==> config.mk <==
export PLATFORM = asap7
export DESIGN_NAME = bitwise_serial
export DESIGN_NICKNAME = d
export VERILOG_FILES = /design/src/rtl/bitwise_pkg.sv /design/src/rtl/bitwise_slice.sv /design/src/rtl/bitwise_serial.sv
export SDC_FILE = /design/constraint.sdc
export NUM_CORES = 1
export LEC_CHECK = 0
export BUFFER_PORTS_ARGS = -buffer_cell BUFx4_ASAP7_75t_R
export CORE_MARGIN = 1.2
export CORE_UTILIZATION = 56
export CORNER = TC
export CTS_CLUSTER_DIAMETER = 50
export DETAILED_ROUTE_END_ITERATION = 10
export PLACE_DENSITY = 0.82
export SYNTH_ARGS = -nofsm -noshare
export SYNTH_HDL_FRONTEND = slang
export SYNTH_SLANG_ARGS = --single-unit
==> constraint.sdc <==
# times in ps, capacitances in fF
create_clock -name clk -period 290 [get_ports clk]
set_input_delay 58 -clock clk [delete_from_list [all_inputs] [get_ports clk]]
set_output_delay 58 -clock clk [all_outputs]
set_load 1 [all_outputs]
==> src/rtl/bitwise_pkg.sv <==
// Shared definitions for the chunk-serial bitwise unit: operation and state
// encodings plus the flag-selection helper used when the last chunk retires.
package bitwise_pkg;

    typedef enum logic [1:0] {
        OP_AND  = 2'b00,
        OP_OR   = 2'b01,
        OP_XOR  = 2'b10,
        OP_NAND = 2'b11
    } op_e;

    typedef enum logic [1:0] {
        IDLE = 2'b00,
        RUN  = 2'b01,
        DONE = 2'b10
    } state_e;

    // Slice counter width: enough to index every chunk, never narrower than 1.
    function automatic int cnt_width(input int chunks);
        return (chunks > 1) ? $clog2(chunks) : 1;
    endfunction

    // Flag output: logical ops report 0 or the captured carry, the upper two
    // ops report the zero / parity status of operand A.
    function automatic logic cout_sel(input logic [1:0] op, input logic cin,
                                      input logic a_zero, input logic a_parity);
        if (op[1]) return op[0] ? a_parity : a_zero;
        else       return op[0] ? cin      : 1'b0;
    endfunction

endpackage

==> src/rtl/bitwise_slice.sv <==
// Combinational per-chunk logic: applies the selected bitwise operation to one
// SLICE-bit chunk and reports whether the A chunk is zero and its parity.
module bitwise_slice
    import bitwise_pkg::*;
#(
    parameter int SLICE = 4
) (
    input  logic [SLICE-1:0] a,
    input  logic [SLICE-1:0] b,
    input  logic [1:0]       op,
    output logic [SLICE-1:0] q,
    output logic             chunk_zero,
    output logic             chunk_parity
);

    // Bitwise operation on the current chunk.
    always_comb begin
        // NOTE: assigning a default before the case keeps every path driven, so no latch is inferred.
        q = '0;
        unique case (op_e'(op))
            OP_AND:  q = a & b;
            OP_OR:   q = a | b;
            OP_XOR:  q = a ^ b;
            OP_NAND: q = ~(a & b);
            default: q = '0;
        endcase
    end

    assign chunk_zero   = (a == '0);
    assign chunk_parity = ^a;

endmodule

==> src/rtl/bitwise_serial.sv <==
// Chunk-serial bitwise unit: captures an operand set in IDLE, processes one
// SLICE-bit chunk per cycle (LSB chunk first) in RUN, and holds the result in
// DONE until the consumer accepts it. Zero and parity of A are accumulated
// chunk by chunk alongside the result.
module bitwise_serial
    import bitwise_pkg::*;
#(
    parameter int WIDTH = 16,
    parameter int SLICE = 4
) (
    input  logic             clk,
    input  logic             rst_n,
    input  logic             in_valid,
    output logic             in_ready,
    input  logic [WIDTH-1:0] a,
    input  logic [WIDTH-1:0] b,
    input  logic [1:0]       op,
    input  logic             cin,
    output logic             out_valid,
    input  logic             out_ready,
    output logic [WIDTH-1:0] q,
    output logic             cout
);

    localparam int CHUNKS = WIDTH / SLICE;
    localparam int CNT_W  = cnt_width(CHUNKS);
    localparam logic [CNT_W-1:0] LAST_CNT = CNT_W'(CHUNKS - 1);

    state_e           state_q, state_d;
    logic [WIDTH-1:0] a_q, a_d;
    logic [WIDTH-1:0] b_q, b_d;
    logic [1:0]       op_q, op_d;
    logic             cin_q, cin_d;
    logic [WIDTH-1:0] q_q, q_d;
    logic             cout_q, cout_d;
    logic [CNT_W-1:0] cnt_q, cnt_d;
    logic             zero_q, zero_d;
    logic             par_q, par_d;

    logic [SLICE-1:0] chunk_q;
    logic             chunk_zero;
    logic             chunk_parity;
    logic [WIDTH-1:0] q_shifted;

    // The lowest chunk of the shifting operand registers is always the one in flight.
    bitwise_slice #(.SLICE(SLICE)) u_slice (
        .a            (a_q[SLICE-1:0]),
        .b            (b_q[SLICE-1:0]),
        .op           (op_q),
        .q            (chunk_q),
        .chunk_zero   (chunk_zero),
        .chunk_parity (chunk_parity)
    );

    // Result assembly: each new chunk enters at the MSB side and older chunks
    // move down, so after the last chunk chunk 0 sits in the LSBs.
    if (CHUNKS == 1) begin : g_single
        assign q_shifted = chunk_q;
    end else begin : g_multi
        assign q_shifted = {chunk_q, q_q[WIDTH-1:SLICE]};
    end

    // Next-state and datapath update for the IDLE/RUN/DONE sequence.
    always_comb begin
        state_d = state_q;
        a_d     = a_q;
        b_d     = b_q;
        op_d    = op_q;
        cin_d   = cin_q;
        q_d     = q_q;
        cout_d  = cout_q;
        cnt_d   = cnt_q;
        zero_d  = zero_q;
        par_d   = par_q;

        unique case (state_q)
            IDLE: begin
                if (in_valid) begin
                    a_d     = a;
                    b_d     = b;
                    op_d    = op;
                    cin_d   = cin;
                    q_d     = '0;
                    cout_d  = 1'b0;
                    cnt_d   = '0;
                    zero_d  = 1'b1;
                    par_d   = 1'b0;
                    state_d = RUN;
                end
            end
            RUN: begin
                a_d    = a_q >> SLICE;
                b_d    = b_q >> SLICE;
                q_d    = q_shifted;
                zero_d = zero_q & chunk_zero;
                par_d  = par_q ^ chunk_parity;
                if (cnt_q == LAST_CNT) begin
                    // Flag is resolved with the last chunk folded in.
                    cout_d  = cout_sel(op_q, cin_q, zero_d, par_d);
                    state_d = DONE;
                end else begin
                    cnt_d = cnt_q + 1'b1;
                end
            end
            DONE: begin
                if (out_ready) state_d = IDLE;
            end
            default: state_d = IDLE;
        endcase
    end

    // State and datapath registers.
    always_ff @(posedge clk or negedge rst_n) begin
        if (!rst_n) begin
            // NOTE: datapath registers are reset too, so an aborted operation never leaves a partial q/cout visible.
            state_q <= IDLE;
            a_q     <= '0;
            b_q     <= '0;
            op_q    <= 2'b00;
            cin_q   <= 1'b0;
            q_q     <= '0;
            cout_q  <= 1'b0;
            cnt_q   <= '0;
            zero_q  <= 1'b1;
            par_q   <= 1'b0;
        end else begin
            // NOTE: non-blocking assignments so every register samples pre-edge values.
            state_q <= state_d;
            a_q     <= a_d;
            b_q     <= b_d;
            op_q    <= op_d;
            cin_q   <= cin_d;
            q_q     <= q_d;
            cout_q  <= cout_d;
            cnt_q   <= cnt_d;
            zero_q  <= zero_d;
            par_q   <= par_d;
        end
    end

    assign in_ready  = (state_q == IDLE);
    assign out_valid = (state_q == DONE);
    assign q         = q_q;
    assign cout      = cout_q;

endmodule

==> metrics.cfg, run 1 <==
[global_route]
grt_pass1_wl_mm = 1.30
overflow = 0
grt_use_total = 0.0822
grt_pass1_vias = 2732
grt_max_degree = 54

[worst_setup_path]
crit_path_max_incr_delay_ps = 84
cp_max_fo = 30
path_delay_family = flip-flops
cp_cell_sequence = INVx3 -> NAND2x2 -> BUFx6f -> NAND2x1 -> OA211x2 -> AOI21x1
worstSetupPathType = reg2reg
critical_path_arrival_ps = 314
critPathRequiredTime_ps = 330
slowest_stage = DFFASRHQNx1
r2r-start = state_q[0]
rrSetupSlack_ps = 16
critPathBufInv = 2
critPathCaptureType = flop
crit_path_start_kind = flop
worstSetupStartpoint = state_q[0]

[clocking]
cts_tree = built
clk_latency_ps = 59
cts_root_buffer = BUFx2
cts_sinks = 58
cts_made_buffers = 9
cts_max_level = 3
clockBufferDepth = 2
clkTransAtPathRegs_ps = 28

[cells_and_area]
syn2layout_area_growth_pct = 26.1
nNetsFinal = 415
diodes = 0
drive_gt1_frac = 0.319
final.fill_count = 384

[synthesis]
synth_cell_types = 29
postSynthAreaPerCell_um2 = 0.159
synth_simple_gate_area_frac = 0.0993
synth_flop_cell = DFFASRHQNx1
yosysMostFrequentCell = DFFASRHQNx1
ys_warn_count = 1
synthAdderAreaFrac = 0.0127
synth_top_cell_by_area = DFFASRHQNx1
yosys_register_bits = 58
async_flop_share = 1.00
yosys-top-cells-area = DFFASRHQNx1 (53%), AOI21x1 (7.1%), OA211x2 (6.8%)
synth_top_area_frac = 0.533
synthCells = 259
yosysSeqAreaShare = 0.533
synthXorXnorAreaFrac = 0.0162
synth_comb_area_leader = compound AO/OA/AOI/OAI gates
syn_area_um2 = 41.3
synth_common_cells = DFFASRHQNx1 (58), INVx1 (36), NAND2x1 (27)
synth_compound_area_frac = 0.260

[flow_run]
cap_violations = 0

[timing]
final.setup.tns_ps = 0
period_needed_ps = 274
clock.fmax_mhz = 3640
max_slew.worst_pin.slew_ps = 148
skew_ps = 4.81
slew_headroom = 0.537
hold_viol = 0
drv_slew = 0
fin_worst_hold_slack_ps = 8.62
rsz0062_at_grt = no
setup-violations-final = 0
post-route-period-util = 0.947

[power_and_ir_drop]
ir_worst_vdd_mv = 7.03
net-switching-power_uw = 528
internal_power_uw = 795
switching_share = 0.399
combPwrFrac = 0.526
p_seq_frac = 0.374
leakagePower_nw = 32.7
clockPowerShare = 0.100
powerDensity_mw_per_mm2 = 25400

[die]
initial_utilization = 0.578
die_h_um = 11.0
dieWidth_um = 11.0
boundaryPins = 58
num_rows = 31
dieArea_um2 = 121
core-area_um2 = 71.4

[detailed_routing]
num_vias = 2907
dr.pass1.iters = 4
viasPerCell = 6.59
drc = 0
final_antenna_net_count = 0
post_drt_wl_per_cell_um = 1.75
drt-total-wl_um = 772
drt_first_iter_violations = 115

[placement]
io_buffers = 57
dpl.hpwl_um = 553
gp_congestion = 0.560

[outcome]
status = complete, no violations

[min_path]
hp-class = in2async

==> layout by cell type, fill, tap and decap left out <==
| cell type | count |
|---|---|
| XNOR2x1 | 2 |
| AO221x1 | 4 |
| INVx1 | 36 |
| AO32x1 | 21 |
| BUFx4 | 57 |
| BUFx3 | 7 |
| XNOR2x2 | 2 |
| NOR2x1 | 3 |
| TIEHIx1 | 58 |
| DFFASRHQNx1 | 58 |
| OR2x2 | 2 |
| INVx3 | 1 |
| AOI21x1 | 25 |
| OA211x2 | 24 |
| OAI21x1 | 3 |
| OAI22x1 | 4 |
| BUFx6f | 3 |
| NAND2x1 | 27 |
| AND3x1 | 2 |
| AO21x1 | 5 |
| AOI211x1 | 1 |
| OR3x1 | 7 |
| MAJx2 | 4 |
| BUFx8 | 1 |
| NAND2x2 | 1 |
| AND4x1 | 1 |
| BUFx2 | 13 |
| AND2x2 | 2 |
| AND2x4 | 1 |
| OA21x2 | 3 |
| AOI22x1 | 1 |
==> logic make-up after synthesis <==
logic type               count (synthesis)
AO/OA/AOI/OAI                           91
flip-flops                              58
buffers and inverters                   55
AND/OR/NAND/NOR                         46
XOR/XNOR                                 4
adder cells (fa/ha/maj)                  4
other                                    1
==> sequential cells by signal, indices dropped and copies added (netlist names) <==
name / count
cnt_q: 2
par_q: 1
a_q: 16
state_q: 2
q: 16
b_q: 16
zero_q: 1
cout: 1
cin_q: 1
op_q: 2
==> what timing repair did <==
action / in CTS / in global routing
setup buffers: 3 / 0
endpoints found under the setup margin: 2 / 1
resized for setup: 2 / 1
hold buffers: 0 / 0
==> routing by layer <==
metal	up-vias	share of wire	global-route usage	wire (um)
M4	38	0.11	0.0309	86
M1	1082	-	-	-
M5	0	0.049	0.0344	38
M3	193	0.50	0.157	384
M6	0	0	0	0
M2	1594	0.34	0.182	263
M7	-	0	0	0
==> power by group through the flow <==
stage               registers, mW  logic (mW)  clock network (mW)
finish                      0.494       0.696               0.133
global route                0.502       0.737               0.140
CTS                         0.494       0.696               0.133
detailed placement          0.503       0.682                   0
global placement            0.499       0.670                   0
floorplan                   0.474       0.594                   0
==> path summary, 6_finish.rpt <==
kind | endpoint | depth (start not counted)
worst max-delay path | b_q[0] | 6
worst min-delay path | b_q[10] | 1
worst max register to register | b_q[0] | 6
worst min register to register | b_q[10] | 1
max in group asynchronous | zero_q | 1
min in group clk | op_q[0] | 2
==> metrics by stage <==
step	cell area [um2]	utilization	setup slack, ps	instances	total power [mW]
after floorplan	43.8	-	54.3	316	1.07
after CTS	52.0	0.728	9.80	441	1.32
after global placement	50.6	0.708	31.1	424	1.17
final	52.1	0.729	15.5	441	1.32
after global routing	52.1	0.729	3.77	441	1.38
after detailed placement	50.6	0.708	21.9	424	1.18
==> cell type report <==
class,instances,area [um2],area share
Clock buffer,14,1.12,0.0216
Inverter,37,1.65,0.0316
Multi-Input combinational cell,145,16.1,0.309
Sequential cell,58,22.0,0.422
Tap cell,62,1.81,0.0347
Tie cell,58,2.54,0.0487
Timing Repair Buffer,67,6.87,0.132
Note: power is estimated with default switching activity, not from simulation.
==> run 2, diff against run 1 <==
- CORE_MARGIN: 1.2 -> 2
==> metrics.cfg, run 2 (synthesis gave the netlist of run 1 again) <==
[cells_and_area]
nNetsFinal = 417
drive_gt1_frac = 0.326
mostFrequentLayoutCells = DFFASRHQNx1 (58), TIEHIx1 (58), BUFx4 (57), INVx1 (36), NAND2x1 (27)
syn2layout_area_growth_pct = 27.9
final.fill_count = 372
post-route-cell-area_um2 = 52.8
diodes = 0

[placement]
place_area_um2 = 50.8
gp_congestion = 0.548
io_buffers = 57
dpl.hpwl_um = 615

[detailed_routing]
num_vias = 2943
drt_first_iter_violations = 159
viasPerCell = 6.61
dr.max_layer_used = M5
m3_length_um = 421
dr.pass1.iters = 4
final_antenna_net_count = 0
drt-total-wl_um = 835
route.m4.wl_um = 102
drt-m2-wl_um = 277
drc = 0
post_drt_wl_per_cell_um = 1.88

[timing]
post-route-period-util = 0.967
hold_viol = 0
drv_slew = 0
period_needed_ps = 280
final.setup.tns_ps = 0
max_slew.worst_pin.slew_ps = 151
slew_headroom = 0.528
setup-violations-final = 0
skew_ps = 5.42
clock.fmax_mhz = 3570
rsz0062_at_grt = no

[worst_setup_path]
cp_cell_sequence = BUFx6f -> AND2x2 -> BUFx4
cp_max_fo = 9
crit_end = in_ready
critPathCaptureType = output port
crit_path_max_incr_delay_ps = 71
worst-path-stages = 3
crit_path_start_kind = flop
worstSetupPathType = reg2out
r2r-start = state_q[0]
rrSetupSlack_ps = 29
r2r_cells = 5
slowest_stage = DFFASRHQNx1
path_delay_family = flip-flops
critical_path_arrival_ps = 222
worstSetupStartpoint = state_q[1]
reg2reg_to = b_q[4]
critPathRequiredTime_ps = 232
critPathBufInv = 2

[global_route]
grt_max_degree = 59
grt_use_total = 0.0635
grt_pass1_vias = 2692
grt_pass1_wl_mm = 1.34
overflow = 0

[min_path]
hp-class = in2async

[clocking]
cts_root_buffer = BUFx2
cts_max_level = 3
cts_sinks = 58
holdBufCountCts = 0
cts_tree = built
cts_made_buffers = 9
clkTransAtPathRegs_ps = 31
clk_latency_ps = 60
clockBufferDepth = 2

[power_and_ir_drop]
ir_worst_vdd_mv = 6.80
powerDensity_mw_per_mm2 = 26100
leakagePower_nw = 33.8
internal_power_uw = 836
combPwrFrac = 0.517
clockPowerShare = 0.125
p_seq_frac = 0.358
switching_share = 0.394
net-switching-power_uw = 543

[die]
boundaryPins = 58
dieWidth_um = 12.6
dieArea_um2 = 158
initial_utilization = 0.578
num_rows = 31
core-area_um2 = 71.4
die_h_um = 12.6

[outcome]
status = complete, no violations

[flow_run]
cap_violations = 0

[run 2: metrics by stage]
step | utilization | hold WS, ps | total power [mW] | std cells | setup WS (ps)
2_1_floorplan | - | 31.3 | 1.07 | 316 | 54.3
3_3_place_gp | 0.711 | 56.7 | 1.19 | 425 | 38.1
3_5_place_dp | 0.711 | 57.4 | 1.20 | 425 | 35.1
4_1_cts | 0.736 | 19.8 | 1.37 | 442 | 0.430
5_1_grt | 0.739 | 15.2 | 1.43 | 445 | 1.07
6_report | 0.739 | 18.2 | 1.38 | 445 | 9.59
[run 2: metal layers]
metal	vias to the layer above	global-route usage
M3	204	0.123
M2	1617	0.135
M6	0	0
M7	-	0
M1	1088	-
M4	34	0.0299
M5	0	0.0241
[run 2: power by group through the flow]
stage	sequential, mW	combinational [mW]	clock [mW]
6_report	0.493	0.713	0.172
3_5_place_dp	0.505	0.697	0
4_1_cts	0.495	0.704	0.173
2_1_floorplan	0.474	0.594	0
5_1_grt	0.501	0.749	0.182
3_3_place_gp	0.501	0.687	0
[run 2: repair_timing]
| item | in CTS | in global routing |
|---|---|---|
| endpoints found under the setup margin | 2 | 2 |
| pin swaps | 0 | 0 |
| endpoints found under the hold margin | 0 | 0 |
| resized for setup | 2 | 0 |
| setup buffers | 1 | 3 |
[run 2: cell type report]
| type | count | area (um2) | share of cell area |
|---|---|---|---|
| timing repair buffer | 69 | 7.16 | 0.136 |
| tap | 62 | 1.81 | 0.0342 |
| sequential | 58 | 22.0 | 0.416 |
| tie | 58 | 2.54 | 0.0481 |
| inverter | 37 | 1.65 | 0.0312 |
| clock buffer | 13 | 1.39 | 0.0262 |
| multi-input combinational | 145 | 16.0 | 0.304 |
| clock inverter | 3 | 0.233 | 0.00442 |
[run 2: how the worst min path moves through the flow]
stage / from / end / slack, ps / depth (start not counted)
after CTS: op[1] / op_q[1] / 20 / 2
after floorplan: rst_n / zero_q / 31 / 0
after global routing: rst_n / op_q[0] / 15 / 1
final: rst_n / cout / 18 / 1
after global placement: a_q[7] / a_q[7] / 57 / 1
after detailed placement: a_q[8] / a_q[8] / 57 / 1
==> run 3, diff against run 2 <==
- BUFFER_PORTS_ARGS: -buffer_cell BUFx4_ASAP7_75t_R -> unset
- CORE_UTILIZATION: 56 -> 60
- DONT_BUFFER_PORTS: unset -> 1
- PLACE_DENSITY: 0.82 -> 0.79
==> metrics.cfg, run 3 (synthesis gave the netlist of run 1 again) <==
[outcome]
status = complete, no violations

[cells_and_area]
diodes = 0
final.fill_count = 350
nNetsFinal = 371
mostFrequentLayoutCells = DFFASRHQNx1 (58), TIEHIx1 (58), INVx1 (36), NAND2x1 (27), BUFx2 (26)
drive_gt1_frac = 0.232
syn2layout_area_growth_pct = 15.2

[timing]
fin_ws_ps = 19.5
period_needed_ps = 271
max_slew.worst_pin.slew_ps = 274
skew_ps = 5.44
clock.fmax_mhz = 3700
drv_slew = 0
post-route-period-util = 0.933
rsz0062_at_grt = no
slew_headroom = 0.144
setup-violations-final = 0
hold_viol = 0
final.setup.tns_ps = 0

[worst_setup_path]
cp_cell_sequence = INVx3 -> BUFx3 -> OAI21x1 -> BUFx6f -> AO32x1 -> BUFx2
r2r_cells = 6
critPathRequiredTime_ps = 334
crit_path_start_kind = flop
critPathBufInv = 4
cp_max_fo = 38
crit_end = a_q[15]
rrSetupSlack_ps = 19
slowest_stage = DFFASRHQNx1
critPathCaptureType = flop
crit_path_max_incr_delay_ps = 79
worstSetupStartpoint = state_q[0]
critical_path_arrival_ps = 314
worst-path-stages = 6
worstSetupPathType = reg2reg
r2r-start = state_q[0]
reg2reg_to = a_q[15]
path_delay_family = buffers and inverters

[detailed_routing]
drt-total-wl_um = 818
final_antenna_net_count = 0
num_vias = 2767
post_drt_wl_per_cell_um = 2.07
drc = 0
drt_first_iter_violations = 80
dr.pass1.iters = 4
viasPerCell = 6.99

[clocking]
cts_root_buffer = BUFx2
cts_tree = built
clockBufferDepth = 2
cts_max_level = 3
clk_latency_ps = 61
cts_resized = 0
clkTransAtPathRegs_ps = 31
cts_sinks = 58
cts_made_buffers = 9

[die]
die_h_um = 12.3
initial_utilization = 0.621
dieWidth_um = 12.3
core-area_um2 = 66.5
boundaryPins = 58
dieArea_um2 = 151
num_rows = 30

[global_route]
grt_max_degree = 59
overflow = 0
grt_pass1_vias = 2599
grt_pass1_wl_mm = 1.30
grt_use_total = 0.0673

[power_and_ir_drop]
ir_worst_vdd_mv = 7.86
leakagePower_nw = 26.5
powerDensity_mw_per_mm2 = 27400

[placement]
pre_cts_ws_ps = 39.4
io_buffers = 0
dpl.hpwl_um = 587
gp_congestion = 0.542

[min_path]
hp-class = in2reg
holdPathStages = 2

[flow_run]
cap_violations = 0

run 3: changes by cell type in the layout (fill, tap and decap cells not counted), sizes merged:
cell	before	now
INV	40	37
BUF	82	38
run 3: power breakdown:
| part | leakage, nW | internal [mW] | switching, mW | total, mW |
|---|---|---|---|---|
| combinational | 14.7 | 0.289 | 0.335 | 0.624 |
| sequential | 9.75 | 0.391 | 0.104 | 0.495 |
| clock | 2.08 | 0.100 | 0.0819 | 0.182 |
run 3: final cells by class:
type,instances,area [um2],share of cell area
timing repair buffer,23,1.90,0.0399
multi-input combinational,145,16.0,0.337
inverter,37,1.65,0.0347
sequential,58,22.0,0.462
clock buffer,15,1.69,0.0356
tie,58,2.54,0.0534
tap,60,1.75,0.0368
run 3: metrics by stage:
stage / total power, mW / hold slack, ps / instance area, um2 / std cells / util
after floorplan: 1.07 / 31.3 / 43.8 / 316 / -
after global placement: 1.10 / 38.3 / 44.6 / 364 / 0.671
after detailed placement: 1.12 / 38.2 / 44.6 / 364 / 0.671
after CTS: 1.30 / 0.260 / 47.4 / 394 / 0.713
after global routing: 1.35 / 8.60 / 47.5 / 396 / 0.715
final: 1.30 / 14.4 / 47.5 / 396 / 0.715
run 3: worst min-delay path by stage:
stage / endpoint / slack (ps) / start
after global placement: q[3] / 38 / rst_n
after floorplan: zero_q / 31 / rst_n
after CTS: b_q[13] / 0.3 / in_valid
after detailed placement: q[3] / 38 / rst_n
final: a_q[14] / 14 / a[14]
after global routing: a_q[14] / 9 / a[14]
run 3: layer usage:
layer,vias up,part of all wire,wire (um),GRT usage
M3,216,0.49,398,0.131
M4,34,0.14,116,0.0428
M7,-,0,0,0
M6,0,0,0,0
M1,995,-,-,-
M5,0,0.057,47,0.0285
M2,1522,0.31,256,0.129
run 3: worst register-to-register path, stage by stage, from the launching register on:
cell and delay, ps:
DFFASRHQNx1 79, INVx3 17, BUFx3 33, OAI21x1 24, BUFx6f 38, AO32x1 45, BUFx2 19
run 3: repair_timing:
action	in CTS	in global routing
hold buffers	15	1
hold endpoints to repair	70	6
setup buffers	0	1
setup endpoints to repair	0	1
